Note: the PDK is modified. The flow below ran on IHP SG13G2 with a modified .lib file, in which the cells' delays, pin capacitances and power were randomly rescaled. The results are therefore not those of the original IHP SG13G2. The other PDK files (.lef, .gds, wire RC) are unchanged.

File: src/rtl/hilo_sequencer.sv
// HI/LO register pair fed by an external iterative multiplier: sequences
// load/run of the multiplier, captures the product, and aborts on timeout.
module hilo_sequencer #(
   parameter int TIMEOUT = 40
) (
   input  logic        clk,
   input  logic        rst,
   input  logic        start,
   input  logic [31:0] a,
   input  logic [31:0] b,
   input  logic        we_hi,
   input  logic        we_lo,
   input  logic [31:0] wdata,
   output logic [31:0] hi,
   output logic [31:0] lo,
   output logic        busy,
   output logic        done,
   output logic        err,
   output logic [31:0] mul_a,
   output logic [31:0] mul_b,
   output logic        mul_ena,
   output logic        mul_rst,
   input  logic [63:0] mul_p,
   input  logic        mul_dne,
   output logic [1:0]  dbg_state
);

   // Handshake: start is taken on any edge where busy is low; busy stays high
   // until the product is captured (done pulses next cycle) or the run times
   // out. mul_rst is a one-cycle load; mul_dne is only trusted in RUN.
   typedef enum logic [1:0] {
      IDLE = 2'd0,
      LOAD = 2'd1,
      RUN  = 2'd2
   } state_t;

   localparam int CW = $clog2(TIMEOUT + 1);

   state_t        state, state_nxt;
   logic [CW-1:0] run_cnt;
   logic          accept, capture, expire;

   always_comb begin
      state_nxt = state;
      accept    = 1'b0;
      capture   = 1'b0;
      expire    = 1'b0;
      case (state)
         IDLE: begin
            if (start) begin
               accept    = 1'b1;
               state_nxt = LOAD;
            end
         end
         LOAD: state_nxt = RUN;
         RUN: begin
            if (mul_dne) begin
               capture   = 1'b1;
               state_nxt = IDLE;
            end else if (run_cnt == CW'(TIMEOUT - 1)) begin
               expire    = 1'b1;
               state_nxt = IDLE;
            end
         end
         default: state_nxt = IDLE;
      endcase
   end

   always_ff @(posedge clk or negedge rst) begin
      if (!rst) begin
         state   <= IDLE;
         run_cnt <= '0;
         hi      <= '0;
         lo      <= '0;
         done    <= 1'b0;
         err     <= 1'b0;
         mul_a   <= '0;
         mul_b   <= '0;
      end else begin
         state <= state_nxt;
         done  <= capture;
         if (expire)
            err <= 1'b1;
         if (state == LOAD)
            run_cnt <= '0;
         else if (state == RUN)
            run_cnt <= run_cnt + CW'(1);
         if (accept) begin
            mul_a <= a;
            mul_b <= b;
         end
         // A direct write loses to a same-cycle start.
         if (capture) begin
            hi <= mul_p[63:32];
            lo <= mul_p[31:0];
         end else if (state == IDLE && !start) begin
            if (we_hi)
               hi <= wdata;
            if (we_lo)
               lo <= wdata;
         end
      end
   end

   assign busy      = (state != IDLE);
   assign mul_rst   = (state == LOAD);
   assign mul_ena   = (state == LOAD) || (state == RUN);
   assign dbg_state = state;

endmodule

File: config.mk
export PLATFORM = ihp-sg13g2
export DESIGN_NAME = hilo_sequencer
export DESIGN_NICKNAME = d
export VERILOG_FILES = /design/src/rtl/hilo_sequencer.sv
export SDC_FILE = /design/constraint.sdc
export NUM_CORES = 1
export LEC_CHECK = 0
export ABC_AREA = 0
export BUFFER_PORTS_ARGS = -buffer_cell sg13g2_buf_2
export CORE_MARGIN = 18
export CORE_UTILIZATION = 40
export CTS_CLUSTER_DIAMETER = 120
export CTS_CLUSTER_SIZE = 6
export DETAILED_ROUTE_END_ITERATION = 10
export LIB_FILES = /design/modified/sg13g2_stdcell_typ_1p20V_25C.lib
export PLACE_DENSITY = 0.8
export SETUP_SLACK_MARGIN = 0.5
export SLEW_MARGIN = 20
export SYNTH_ARGS = -nofsm -noshare
export SYNTH_HDL_FRONTEND = slang
export SYNTH_SLANG_ARGS = --single-unit
File: constraint.sdc
create_clock -name clk -period 1.9 [get_ports clk]
set_input_delay 0.38 -clock clk [delete_from_list [all_inputs] [get_ports clk]]
set_output_delay 0.38 -clock clk [all_outputs]
set_load 0.01 [all_outputs]
File: ihp-sg13g2_excerpts/config.mk
# Excerpt of ihp-sg13g2/config.mk
# A value set with ?= is a default, which the design's own settings replace.
export DONT_USE_CELLS += \
sg13g2_lgcp_1 \
sg13g2_sighold \
sg13g2_slgcp_1 \
sg13g2_dfrbp_2
export IO_PLACER_V ?= Metal2
export IO_PLACER_H ?= Metal3
export CORE_MARGIN ?= 17.5
export PLACE_DENSITY ?= 0.65
export MIN_ROUTING_LAYER    ?= Metal2
export MAX_ROUTING_LAYER    ?= Metal5
File: ihp-sg13g2_excerpts/tech.lef
# Excerpt of ihp-sg13g2/lef/sg13g2_tech.lef
LAYER Metal2
  TYPE ROUTING ;
  DIRECTION VERTICAL ;
  PITCH 0.48 ;
  WIDTH 0.20 ;
END Metal2
LAYER Metal3
  TYPE ROUTING ;
  DIRECTION HORIZONTAL ;
  PITCH 0.42 ;
  WIDTH 0.20 ;
END Metal3
LAYER Metal4
  TYPE ROUTING ;
  DIRECTION VERTICAL ;
  PITCH 0.48 ;
  WIDTH 0.20 ;
END Metal4
LAYER Metal5
  TYPE ROUTING ;
  DIRECTION HORIZONTAL ;
  PITCH 0.42 ;
  WIDTH 0.20 ;
END Metal5
# Excerpt of ihp-sg13g2/lef/sg13g2_stdcell.lef
SITE CoreSite
  CLASS CORE ;
  SIZE 0.48 BY 3.78 ;
END CoreSite
File: ihp-sg13g2_excerpts/setRC.tcl
# Excerpt of ihp-sg13g2/setRC.tcl
# kohm/um and pF/um, for estimates until the routed wires are extracted.
set_layer_rc -layer Metal2 -resistance 2.53519E-03 -capacitance 1.69121E-04
set_layer_rc -layer Metal3 -resistance 1.54329E-03 -capacitance 1.82832E-04
set_layer_rc -layer Metal4 -resistance 6.31424E-04 -capacitance 1.66454E-04
set_layer_rc -layer Metal5 -resistance 6.84051E-04 -capacitance 8.57431E-05
set_wire_rc -signal -resistance 2.07259E-03 -capacitance 1.73072E-04
set_wire_rc -clock -resistance 2.48603E-03 -capacitance 1.44812E-04
File: ihp-sg13g2_excerpts/modified/cells.lib
/* Modified .lib (not the original IHP SG13G2 values) */
/* An excerpt, not the whole library; the values are the modified ones that the flow read. It holds,
   for a selection of cell families, the type with the most instances after synthesis (run 1). Some
   cells of the worst setup path after layout (run 1) are included. Delay tables are given for some
   arcs of that path, cut to the rows and columns near its slews and loads. Of an arc's conditions,
   only those that set its delay on the path are kept. The other tables are samples, cut to their
   first index points. Everything else is left out. */
/* /design/modified/sg13g2_stdcell_typ_1p20V_25C.lib (modified) */
library (sg13g2_stdcell_typ_1p20V_25C) {
  delay_model : table_lookup;
  capacitive_load_unit (1,pf);
  leakage_power_unit : "1pW";
  time_unit : "1ns";
  voltage_unit : "1V";
  input_threshold_pct_fall : 50;
  input_threshold_pct_rise : 50;
  nom_voltage : 1.2;
  output_threshold_pct_fall : 50;
  output_threshold_pct_rise : 50;
  slew_lower_threshold_pct_fall : 20;
  slew_lower_threshold_pct_rise : 20;
  slew_upper_threshold_pct_fall : 80;
  slew_upper_threshold_pct_rise : 80;
  power_lut_template (POWER_7x7ds1) {
    variable_1 : input_transition_time;
    variable_2 : total_output_net_capacitance;
  }
  lu_table_template (TIMING_DELAY_7x7ds1) {
    variable_1 : input_net_transition;
    variable_2 : total_output_net_capacitance;
  }
  power_lut_template (passive_POWER_7x1ds1) {
    variable_1 : input_transition_time;
  }
  cell (sg13g2_a22oi_1) {
    area : 10.8486;
    cell_leakage_power : 66.6552;
    pin (Y) {
      direction : "output";
      function : "!((A1*A2)+(B1*B2))";
      timing () {
        related_pin : "A1";
        timing_sense : negative_unate;
        timing_type : combinational;
        cell_rise (TIMING_DELAY_7x7ds1) {
          index_1 ("0.0186, 0.0966, 0.174");
          index_2 ("0.001, 0.0234");
          values ( \
            "0.0410972, 0.141018", \
            "0.0623413, 0.166331", \
            "0.0749744, 0.1874" \
          );
        }
      }
    }
    pin (A1) {
      direction : "input";
      capacitance : 0.00282429;
    }
    pin (A2) {
      direction : "input";
      capacitance : 0.00281708;
    }
    pin (B1) {
      direction : "input";
      capacitance : 0.00276446;
    }
    pin (B2) {
      direction : "input";
      capacitance : 0.002744;
    }
  }
  cell (sg13g2_and2_1) {
    area : 9.072;
    cell_leakage_power : 101.831;
    pin (X) {
      direction : "output";
      function : "(A*B)";
      timing () {
        related_pin : "A";
        timing_sense : positive_unate;
        timing_type : combinational;
        cell_rise (TIMING_DELAY_7x7ds1) {
          index_1 ("0.0186, 0.0966, 0.174");
          index_2 ("0.001, 0.0234, 0.039");
          values ( \
            "0.0729272, 0.14859, 0.196664", \
            "0.108336, 0.18507, 0.233059", \
            "0.131572, 0.209215, 0.257453" \
          );
        }
      }
    }
    pin (A) {
      direction : "input";
      capacitance : 0.00216118;
    }
    pin (B) {
      direction : "input";
      capacitance : 0.0021557;
    }
  }
  cell (sg13g2_buf_1) {
    area : 7.2576;
    pin (X) {
      direction : "output";
      function : "A";
      timing () {
        related_pin : "A";
        timing_sense : positive_unate;
        timing_type : combinational;
        cell_fall (TIMING_DELAY_7x7ds1) {
          index_1 ("0.0186, 0.0966, 0.174, 0.3294");
          index_2 ("0.0234, 0.039, 0.0648");
          values ( \
            "0.0625768, 0.0828089, 0.116097", \
            "0.0824389, 0.102709, 0.136024", \
            "0.0948091, 0.115143, 0.148547", \
            "0.112862, 0.13314, 0.166581" \
          );
        }
      }
    }
    pin (A) {
      direction : "input";
      capacitance : 0.00228602;
    }
  }
  cell (sg13g2_buf_2) {
    area : 9.072;
    cell_leakage_power : 136.159;
    pin (X) {
      direction : "output";
      function : "A";
    }
    pin (A) {
      direction : "input";
      capacitance : 0.00264545;
    }
  }
  cell (sg13g2_dfrbpq_1) {
    area : 48.9888;
    cell_leakage_power : 285.889;
    pin (Q) {
      direction : "output";
      function : "IQ";
      timing () {
        related_pin : "CLK";
        timing_sense : non_unate;
        timing_type : rising_edge;
        cell_fall (TIMING_DELAY_7x7ds1) {
          index_1 ("0.0186, 0.0966");
          index_2 ("0.0234, 0.039, 0.0648");
          values ( \
            "0.19448, 0.22667, 0.279799", \
            "0.229573, 0.261891, 0.314992" \
          );
        }
      }
    }
    pin (CLK) {
      direction : "input";
      capacitance : 0.00335131;
      internal_power () {
        rise_power (passive_POWER_7x1ds1) {
          index_1 ("0.0186, 0.0966, 0.174");
          values ( \
            "0.00706995, 0.00682272, 0.00683962" \
          );
        }
      }
    }
    pin (D) {
      direction : "input";
      capacitance : 0.00171774;
    }
    pin (RESET_B) {
      direction : "input";
      capacitance : 0.00615486;
    }
    ff (IQ,IQN) {
      clear : "RESET_B'";
      clocked_on : "CLK";
      next_state : "D";
    }
  }
  cell (sg13g2_inv_1) {
    area : 5.4432;
    cell_leakage_power : 34.0217;
    pin (Y) {
      direction : "output";
      function : "!(A)";
      timing () {
        related_pin : "A";
        timing_sense : negative_unate;
        timing_type : combinational;
        cell_rise (TIMING_DELAY_7x7ds1) {
          index_1 ("0.0186, 0.0966, 0.174");
          index_2 ("0.001, 0.0234, 0.039");
          values ( \
            "0.0152179, 0.0628237, 0.0948214", \
            "0.0294767, 0.0942605, 0.127533", \
            "0.0365999, 0.119162, 0.156315" \
          );
        }
      }
    }
    pin (A) {
      direction : "input";
      capacitance : 0.00232263;
    }
  }
  cell (sg13g2_mux2_1) {
    area : 18.144;
    cell_leakage_power : 152.73;
    pin (X) {
      direction : "output";
      function : "(!S*A0)+(S*A1)";
      timing () {
        related_pin : "S";
        timing_sense : negative_unate;
        timing_type : combinational;
        when : "(A0 * !A1)";
        cell_rise (TIMING_DELAY_7x7ds1) {
          index_1 ("0.0966, 0.174, 0.3294");
          index_2 ("0.001, 0.0234");
          values ( \
            "0.136954, 0.200752", \
            "0.156007, 0.219782", \
            "0.183051, 0.246884" \
          );
        }
      }
      internal_power () {
        related_pin : "S";
        rise_power (POWER_7x7ds1) {
          index_1 ("0.0186, 0.0966");
          index_2 ("0.001, 0.0234, 0.039");
          values ( \
            "0.00998445, 0.0104031, 0.0104334", \
            "0.00988397, 0.0102814, 0.0103456" \
          );
        }
      }
    }
    pin (A0) {
      direction : "input";
      capacitance : 0.00264152;
    }
    pin (A1) {
      direction : "input";
      capacitance : 0.00274038;
    }
    pin (S) {
      direction : "input";
      capacitance : 0.00479779;
    }
  }
  cell (sg13g2_nand2b_1) {
    area : 9.072;
    cell_leakage_power : 54.0196;
    pin (Y) {
      direction : "output";
      function : "!(!A_N*B)";
    }
    pin (A_N) {
      direction : "input";
      capacitance : 0.00251124;
    }
    pin (B) {
      direction : "input";
      capacitance : 0.00338841;
    }
  }
  cell (sg13g2_nand3_1) {
    area : 9.072;
    pin (Y) {
      direction : "output";
      function : "!(A*B*C)";
      timing () {
        related_pin : "A";
        timing_sense : negative_unate;
        timing_type : combinational;
        cell_fall (TIMING_DELAY_7x7ds1) {
          index_1 ("0.0186, 0.0966");
          index_2 ("0.0234, 0.039, 0.0648");
          values ( \
            "0.144194, 0.218645, 0.34153", \
            "0.173665, 0.248539, 0.371718" \
          );
        }
      }
    }
    pin (A) {
      direction : "input";
      capacitance : 0.00322534;
    }
    pin (B) {
      direction : "input";
      capacitance : 0.00337063;
    }
    pin (C) {
      direction : "input";
      capacitance : 0.00333667;
    }
  }
  cell (sg13g2_nor2_2) {
    area : 10.8864;
    cell_leakage_power : 139.323;
    pin (Y) {
      direction : "output";
      function : "!(A+B)";
      timing () {
        related_pin : "A";
        timing_sense : negative_unate;
        timing_type : combinational;
        cell_rise (TIMING_DELAY_7x7ds1) {
          index_1 ("0.0186, 0.0966");
          index_2 ("0.001, 0.0234, 0.039");
          values ( \
            "0.0433341, 0.116823, 0.166716", \
            "0.0690009, 0.150588, 0.201356" \
          );
        }
      }
    }
    pin (A) {
      direction : "input";
      capacitance : 0.00568725;
    }
    pin (B) {
      direction : "input";
      capacitance : 0.00549223;
    }
  }
  cell (sg13g2_o21ai_1) {
    area : 9.072;
    cell_leakage_power : 88.648;
    pin (Y) {
      direction : "output";
      function : "!((A1+A2)*B1)";
      timing () {
        related_pin : "A1";
        timing_sense : negative_unate;
        timing_type : combinational;
        cell_rise (TIMING_DELAY_7x7ds1) {
          index_1 ("0.0186, 0.0966");
          index_2 ("0.001, 0.0234");
          values ( \
            "0.0487943, 0.163248", \
            "0.0696043, 0.186903" \
          );
        }
      }
      internal_power () {
        related_pin : "B1";
        rise_power (POWER_7x7ds1) {
          index_1 ("0.0186, 0.0966, 0.174");
          index_2 ("0.001, 0.0234, 0.039");
          values ( \
            "0.00155353, 0.00202463, 0.00201764", \
            "0.00141284, 0.00180812, 0.00184387", \
            "0.00154886, 0.00167542, 0.0018005" \
          );
        }
      }
    }
    pin (A1) {
      direction : "input";
      capacitance : 0.0030344;
    }
    pin (A2) {
      direction : "input";
      capacitance : 0.00300654;
    }
    pin (B1) {
      direction : "input";
      capacitance : 0.00288867;
    }
  }
  cell (sg13g2_or2_1) {
    area : 9.072;
    cell_leakage_power : 70.0859;
    pin (X) {
      direction : "output";
      function : "(A+B)";
      timing () {
        related_pin : "A";
        timing_sense : positive_unate;
        timing_type : combinational;
        cell_rise (TIMING_DELAY_7x7ds1) {
          index_1 ("0.0186, 0.0966");
          index_2 ("0.001, 0.0234, 0.039");
          values ( \
            "0.038893, 0.0844153, 0.114384", \
            "0.064536, 0.110419, 0.140425" \
          );
        }
      }
    }
    pin (A) {
      direction : "input";
      capacitance : 0.00281437;
    }
    pin (B) {
      direction : "input";
      capacitance : 0.00261872;
    }
  }
}
The following results are with the modified .lib, not the original.
Cells and area after synthesis (run 1), for the excerpt's cell types
instances and area
  library cell                   count  area (um^2)
  dfrbpq_1                       138    6760.5
  mux2_1                         129    2340.6
  o21ai_1                        39     353.8
  inv_1                          38     206.8
  a22oi_1                        32     347.2
  buf_2                          10     90.7
  nand2b_1                       6      54.4
  nand3_1                        6      54.4
  and2_1                         5      45.4
  buf_1                          5      36.3
  nor2_2                         3      32.7
  or2_1                          1      9.1
  types not in the excerpt (11)  32     395.5
  total                          444    10727.3

Cell delays on the worst setup path of the routed design (run 1)
With extracted wires. A load is pins plus wire; the timer also models wire resistance, so a delay can differ from the table's value at that load.

launch
  path type = register to register
  clock arrival at the launching flip-flop = 0.1948 ns

arc by arc
  library cell  timing arc  edge in and out  wire delay to the input (ns)  slew at the input (ns)  load (pF)  cell delay (ns)  output arrival (ns)
  dfrbpq_1      CLK to Q    rise to fall     0.0000                        0.0139                  0.0269     0.1992           0.3940
  buf_1         A to X      fall to fall     0.0003                        0.0820                  0.0252     0.0809           0.4752
  inv_1         A to Y      fall to rise     0.0002                        0.0490                  0.0259     0.0801           0.5554
  nand3_1       A to Y      rise to fall     0.0001                        0.0830                  0.0444     0.2679           0.8235
  buf_1         A to X      fall to fall     0.0017                        0.3012                  0.0456     0.1374           0.9626
  buf_1         A to X      fall to fall     0.0012                        0.0854                  0.0530     0.1174           1.0812
  mux2_1        S to X      fall to rise     0.0002                        0.0977                  0.0064     0.1526           1.2339

end of the path
  data arrival time = 1.2340 ns
  data required time = 1.9809 ns
  setup slack = 0.7469 ns

The following results are with the modified .lib, not the original.
==> results of run 1 <==
layer usage:
metal,global-route usage,vias up
Metal5,0,-
Metal4,0.000112,0
Metal3,0.146,35
Metal1,-,2454
Metal2,0.200,2090
registers in the layout, indices dropped and copies added, names as in the netlist:
| register | flops |
|---|---|
| mul_b | 32 |
| hi | 32 |
| run_cnt | 6 |
| lo | 32 |
| done | 1 |
| err | 1 |
| dbg_state | 2 |
| mul_a | 32 |
cell usage after synthesis:
cell	number	area (um^2)
nand3_1	6	54.4
buf_8	4	94.3
nand3b_1	2	25.4
nor2_2	3	32.7
or2_1	1	9.07
dfrbpq_1	138	6760
inv_2	1	7.26
nand2_1	5	36.3
inv_1	38	207
nor2_1	3	21.8
a21oi_1	2	18.1
a21o_1	3	38.1
nor2b_1	1	9.07
nor4_1	1	10.9
nor3_1	2	18.1
buf_2	10	90.7
buf_1	5	36.3
nand2b_1	6	54.4
o21ai_1	39	354
mux2_1	129	2340
a22oi_1	32	347
buf_4	8	116
and2_1	5	45.4
through the flow:
| stage | cells | area [um^2] | power [uW] |
|---|---|---|---|
| 2_1_floorplan | 444 | 10700 | 5990 |
| 3_3_place_gp | 775 | 13500 | 7360 |
| 3_5_place_dp | 775 | 13500 | 7440 |
| 4_1_cts | 834 | 15200 | 10500 |
| 5_1_grt | 834 | 15200 | 11000 |
| 6_report | 834 | 15200 | 10400 |
power breakdown:
part	internal (uW)	switching (uW)	total [uW]
clock network	1950	1100	3060
logic	1640	1540	3180
registers	3750	466	4220
total	7340	3110	10400
kinds of logic (layout without fill, tap and decap cells):
group / Yosys count / count (layout) / synth area share
muxes: 129 / 129 / 0.218
and+or+nand+nor: 35 / 35 / 0.0296
AOI/OAI and AO/OA: 76 / 76 / 0.0706
buffers and inverters: 66 / 456 / 0.0514
DFF: 138 / 138 / 0.630
critical path, stage by stage, from the launching register on:
cell and delay (ps):
dfrbpq_1 200, buf_1 80, inv_1 80, nand3_1 270
buf_1 140, buf_1 120, mux2_1 150
worst max path at each step:
stage                            start   endpoint  slack [ps]
after global routing      dbg_state[1]  mul_a[19]         640
after floorplan                  start     hi[10]         940
after global placement           start     hi[13]         650
after detailed placement         start     hi[19]         590
final                     dbg_state[1]  mul_a[14]         750
after CTS                 dbg_state[1]  mul_a[14]         710
cell type report:
type,instances,area share
clock buffers,59,0.109
inverters,39,0.0141
multi-input cells,240,0.225
flip-flops and latches,138,0.445
repair buffers,358,0.207
==> impl_metrics.toml, run 1 <==
[global_route]
grt_util_all_layers = 0.0851
antenna_found_initial = 0
grt_first_pass_wirelength_um = 37700
grt-ovfl-total = 0
grt_pass1_vias = 5074
grt_max_degree = 17

[route]
drt-total-wl_um = 26400
antenna_left = 0
wl_metal2_um = 13900
top_layer = "Metal4"
wl_per_cell_um = 31.7
metal3_length_um = 12400
drt_iter0_markers = 161
viasPerCell = 5.49
vias = 4579
wl_metal4_um = 161
drc = 0
drt_first_pass_iters = 4

[power_and_ir_drop]
p_leak_uw = 0.405
power.density_nw_per_um2 = 688
max-vdd-ir-drop_mv = 7.27

[die]
initial_utilization = 0.404
num_rows = 43
die-area_um2 = 39900
tap_cells = 0
fp.coreArea_um2 = 26500
io_pins = 301
die_w_um = 200
die_h_um = 200

[hold_path]
min_to = "lo[16]"
hold_path_class = "flop to flop"
holdPathStages = 2
min-delay-start = "lo[16]"

[setup_path]
criticalPathCategory = "flop to flop"
reg2regPathDepth = 6
start_kind = "flop"
ff2ff_setup_slack_ps = 750
reg2reg_from = "dbg_state[1]"
rr_endpoint = "mul_a[14]"
worstPathMaxFanout = 8
required_ps = 1980
crit_arrival_ps = 1230
cp-end-kind = "flop"

[sta]
drv_fanout = 1
period_minus_slack_ps = 1150
finalSetupTns_ps = 0
max_freq_ghz = 0.867
rsz0062_at_grt = "false"
finClkSkew_ps = 3.22
timing.hold.ws_ps = 248
final-hold-violation-count = 0
setup_viol = 0
relSlewSlack = 0.880
layout_setup_ws_ps = 747
maxSlewViolCount = 0
worst_pin_slew_ps = 301
period_share = 0.607

[logic_synthesis]
synthCells = 444
syn_nets = 610
synth-seq-cells = 138
synthesis.area_um2 = 10700
yosysUniqueCellTypes = 23
ys_warn_count = 1
syn_area_per_cell_um2 = 24.2
yosysSeqAreaShare = 0.630

[cells_and_area]
fillers = 1326
drive_gt1_frac = 0.438
final_common_cell = "buf_2"
diodes = 0
fin_util = 0.573
nNetsFinal = 992
multi_input_area_um2 = 3420
area_growth_pct = 41.6
final_cell_mix = "302 x buf_2, 138 x dfrbpq_1, 129 x mux2_1"
seqCellArea_um2 = 6760

[outcome]
violations = "fanout limit"
status = "complete, but fails checks"

[clock_tree]
htreeDepth = 5
cts.sinks = 138
clock_path_buffers = 3
cts_resized = 0
path_clk_slew_ps = 10
insertion_delay_ps = 200
cts_setup_buffers = 0
cts_hold_buf = 0
cts-root-buf = "buf_8"
cts_tree = "done"
cts-buffers-inserted = 49

[placement]
dpl.hpwl_um = 21500
place_ws_ps = 590
gp_congestion = 0.583
port_buffers = 300

[run]
max_cap_viol_count = 0
(Power assumes the default switching activity.)
==> run 2: changes to the inputs <==
Clock period 1.9 ns to 1.2 ns, I/O delays scaled along.
The following results are with the modified .lib, not the original.
==> impl_metrics.toml, run 2 (synthesis gave the netlist of run 1 again) <==
[global_route]
grt-ovfl-total = 0
antenna_found_initial = 0
grt_max_degree = 17
grt_first_pass_wirelength_um = 43400
grt_pass1_vias = 5397
grt_util_all_layers = 0.0984

[sta]
finalSetupTns_ps = 0
rsz0062_at_grt = "true"
period_share = 0.734
max_freq_ghz = 1.14
setup_viol = 0
final-hold-violation-count = 0
worst_pin_slew_ps = 162
drv_fanout = 1
relSlewSlack = 0.935
finClkSkew_ps = 3.57
period_minus_slack_ps = 880
maxSlewViolCount = 0

[die]
die_h_um = 200
fp.coreArea_um2 = 26500
tap_cells = 0
initial_utilization = 0.404
die-area_um2 = 39900
die_w_um = 200
io_pins = 301
num_rows = 43

[route]
drt_iter0_markers = 289
antenna_left = 0
drc = 0
wl_per_cell_um = 35.0
drt-total-wl_um = 31900
vias = 5245
drt_first_pass_iters = 4
viasPerCell = 5.75

[clock_tree]
cts-buffers-inserted = 49
path_clk_slew_ps = 20
clock_path_buffers = 3
cts_tree = "done"
cts-root-buf = "buf_8"
insertion_delay_ps = 200
cts.sinks = 138
htreeDepth = 5

[cells_and_area]
diodes = 0
area_growth_pct = 66.3
final_common_cell = "buf_2"
layout.cells.non_filler = 912
final_cell_mix = "309 x buf_2, 129 x mux2_1, 122 x dfrbpq_1"
nNetsFinal = 1070
drive_gt1_frac = 0.519
fin_util = 0.673

[setup_path]
required_ps = 1280
worstPathMaxFanout = 7
criticalPathCategory = "flop to flop"
cp-end-kind = "flop"
start_kind = "flop"
crit_arrival_ps = 960

[run]
max_cap_viol_count = 0

[placement]
dpl.hpwl_um = 22400
gp_congestion = 0.549
port_buffers = 300
dp.cells = 782

[outcome]
status = "complete, but fails checks"
violations = "fanout limit"

[power_and_ir_drop]
power.density_nw_per_um2 = 1060
p_leak_uw = 0.400
max-vdd-ir-drop_mv = 12.5

[hold_path]
hold_path_class = "input port to flop"
[run 2: cell count changes in the layout (fill, tap and decap cells not counted), moves of 3 or more]
| cell | delta |
|---|---|
| buf_1 | -6 |
| buf_16 | +34 |
| buf_2 | +7 |
| buf_4 | +3 |
| buf_8 | +40 |
| dfrbpq_1 | -16 |
| dfrbpq_2 | +16 |
| inv_1 | -4 |
| inv_4 | +3 |
[run 2: final cells by class]
type | count | area (um^2)
timing repair buffer | 436 | 5700
clock buffer | 59 | 1650
inverter | 39 | 270
multi-input combinational | 240 | 3430
sequential | 138 | 6790
fill | 1092 | 8690
[run 2: per-layer routing]
metal / wire length (um) / GRT usage / part of all wire
Metal2: 18100 / 0.265 / 0.57
Metal3: 12500 / 0.141 / 0.39
Metal4: 1210 / 0.00223 / 0.038
Metal5: 0 / 0 / 0
[run 2: where the power goes]
part,internal [uW],switching [uW]
combinational,4160,3130
clock,3090,1810
sequential,5970,767
[run 2: repair_timing]
action,4_1_cts,5_1_grt
hold buffers,0,0
setup endpoints to repair,140,149
resized for setup,157,61
pin swaps,18,36
setup buffers,44,27
[run 2: worst paths after layout]
check,from,end,slack (ps),cells past startpoint
max,dbg_state[1],lo[24],320,8
min,wdata[27],hi[27],190,3
max reg2reg,dbg_state[1],lo[24],320,8
min reg2reg,lo[8],lo[8],250,2
max in group asynchronous,rst,mul_b[30],670,3
min in group asynchronous,rst,lo[8],230,1
[run 2: through the flow]
step                worst slack [ps]  total power (uW)  hold slack (ps)  instance area, um^2
detailed placement               184             11900              247                13700
finish                           320             18900              188                17800
global route                     297             19800              176                17800
floorplan                        381              9630              246                10900
global placement                 188             11800              245                13700
CTS                              371             18200              168                17000
[run 2: critical path, cell delays in order (launching register included)]
cell and delay (ps):
dfrbpq_2 170, buf_8 50, buf_16 40, buf_1 40
o21ai_1 80, and2_2 150, buf_8 60, buf_16 40
mux2_1 140
==> run 3: changes to the inputs <==
Settings changed: ABC_AREA 0 to 1, PLACE_DENSITY 0.8 to 0.82.
Clock period 1.2 ns to 0.8 ns, I/O delays scaled along.
The following results are with the modified .lib, not the original.
==> impl_metrics.toml, run 3 <==
[logic_synthesis]
syn_area_per_cell_um2 = 19.0
synth_area_leaders = "dfrbpq_1 58%, mux2_1 10%, nand2_1 6.8%"
yosys.area.top_type = "dfrbpq_1"
synthesis.area_um2 = 11600
ys_warn_count = 1
synth_top_flop_cell = "dfrbpq_1"
synth-seq-cells = 138
syn_nets = 774
yosysSeqAreaShare = 0.584
synthTopCellsByCount = "138 x dfrbpq_1, 108 x nand2_1, 74 x inv_1"
synthCells = 608
synth.most_common_cell = "dfrbpq_1"
yosysUniqueCellTypes = 21
synth_top_area_share = 0.584

[global_route]
grt_first_pass_wirelength_um = 50200
grt_util_all_layers = 0.107
grt_max_degree = 17
grt-ovfl-total = 0
antenna_found_initial = 0
grt_pass1_vias = 6419

[clock_tree]
clock_path_buffers = 3
cts_hold_buf = 0
htreeDepth = 5
cts-root-buf = "buf_8"
cts_tree = "done"
path_clk_slew_ps = 20
insertion_delay_ps = 200
cts-buffers-inserted = 49
cts.sinks = 138

[cells_and_area]
final_cell_area_um2 = 19200
final_cell_mix = "301 x buf_2, 151 x buf_1, 123 x dfrbpq_2"
area_growth_pct = 65.6
diodes = 0
fillers = 1204
layout.cells.non_filler = 1178
final_common_cell = "buf_2"
drive_gt1_frac = 0.561
nNetsFinal = 1334

[route]
wl_metal4_um = 1540
vias = 6425
drc = 0
antenna_left = 0
drt-total-wl_um = 37000
wl_metal2_um = 19700
viasPerCell = 5.45
drt_iter0_markers = 415
drt_first_pass_iters = 4
metal3_length_um = 15700
wl_per_cell_um = 31.4

[sta]
rsz0062_at_grt = "true"
layout_setup_ws_ps = -23.5
final-hold-violation-count = 0
period_share = 1.03
worst_pin_slew_ps = 130
period_minus_slack_ps = 824
setup_viol = 6
maxSlewViolCount = 0
finClkSkew_ps = 13.8
drv_fanout = 1
timing.hold.ws_ps = 106
max_freq_ghz = 1.21
relSlewSlack = 0.948

[setup_path]
ff2ff_setup_slack_ps = -20
criticalPathCategory = "flop to flop"
crit_arrival_ps = 910
cp_slowest_stage_delay_ps = 180
required_ps = 880
cp_common_cell = "buf_1"
reg2reg_from = "dbg_state[0]"
worstPathMaxFanout = 8
cp-end-kind = "flop"
start_kind = "flop"
crit_path_top_delay_cell = "dfrbpq_2"
endpoint = "mul_a[29]"
crit_start = "dbg_state[0]"
reg2regPathDepth = 8
rr_endpoint = "mul_a[29]"
crit_chain = "inv_8, buf_1, nand3_1, buf_1, buf_2, buf_8, buf_16, mux2_1"

[outcome]
violations = "fanout limit, setup timing"
status = "complete, but fails checks"

[placement]
gp_congestion = 0.605
dpl.hpwl_um = 24200
port_buffers = 300
dpl_cell_area_um2 = 14900
dp.cells = 970

[power_and_ir_drop]
finalPower_uw = 29800
p_leak_uw = 0.407
power.density_nw_per_um2 = 1560
max-vdd-ir-drop_mv = 28.6

[hold_path]
hold_path_class = "input port to asynchronous set/reset pin"

[die]
fp.coreArea_um2 = 28200
io_pins = 301
initial_utilization = 0.411
die-area_um2 = 42500
tap_cells = 0
num_rows = 44
die_w_um = 206
die_h_um = 206

[run]
max_cap_viol_count = 0
## run 3: logic make-up after synthesis
| group | synth area share |
|---|---|
| simple gates | 0.166 |
| flops | 0.584 |
| buf+inv | 0.0919 |
| compound gates | 0.0572 |
| mux | 0.100 |
## run 3: worst min path at each step
stage / start / end / slack, ps / cells after the start
after global placement: err / err / 240 / 2
after floorplan: run_cnt[0] / run_cnt[0] / 240 / 1
after global routing: b[5] / mul_b[5] / 80 / 2
after CTS: b[8] / mul_b[8] / 70 / 2
after detailed placement: err / err / 240 / 2
final: rst / lo[5] / 110 / 1
## run 3: through the flow
step | worst slack, ps | util | setup TNS (ps)
floorplan | 102 | - | 0
global placement | 7.11 | 0.529 | 0
detailed placement | -12.4 | 0.529 | -29.4
CTS | -13.3 | 0.646 | -77.3
global route | -69.1 | 0.680 | -3260
finish | -23.5 | 0.680 | -60.5
## run 3: per-layer routing
layer | track usage | part of all wire | up-vias
Metal3 | 0.166 | 0.43 | 191
Metal2 | 0.267 | 0.53 | 3014
Metal1 | - | - | 3216
Metal4 | 0.00545 | 0.042 | 4
Metal5 | 0 | 0.000054 | -
## run 3: worst max-delay path: cells and delay by family (launching register included)
| family | cells | cell delay, ps |
|---|---|---|
| buf+inv | 6 | 250 |
| flops | 1 | 180 |
| mux | 1 | 150 |
| simple gates | 1 | 110 |
## run 3: power breakdown
part / switching, uW / internal (uW)
clock network: 2880 / 4660
logic: 5740 / 5950
registers: 1330 / 9270
## run 3: area by class of cell
| type | count | area [um^2] | share of cell area |
|---|---|---|---|
| flip-flops and latches | 138 | 6980 | 0.364 |
| repair buffers | 545 | 6120 | 0.319 |
| multi-input cells | 356 | 3930 | 0.205 |
| clock buffers | 61 | 1660 | 0.0868 |
| inverters | 78 | 463 | 0.0241 |
## run 3: what timing repair did
item,4_1_cts,5_1_grt
setup buffers,104,43
pin swaps,23,26
endpoints found under the setup margin,375,311
gates resized for setup,137,74
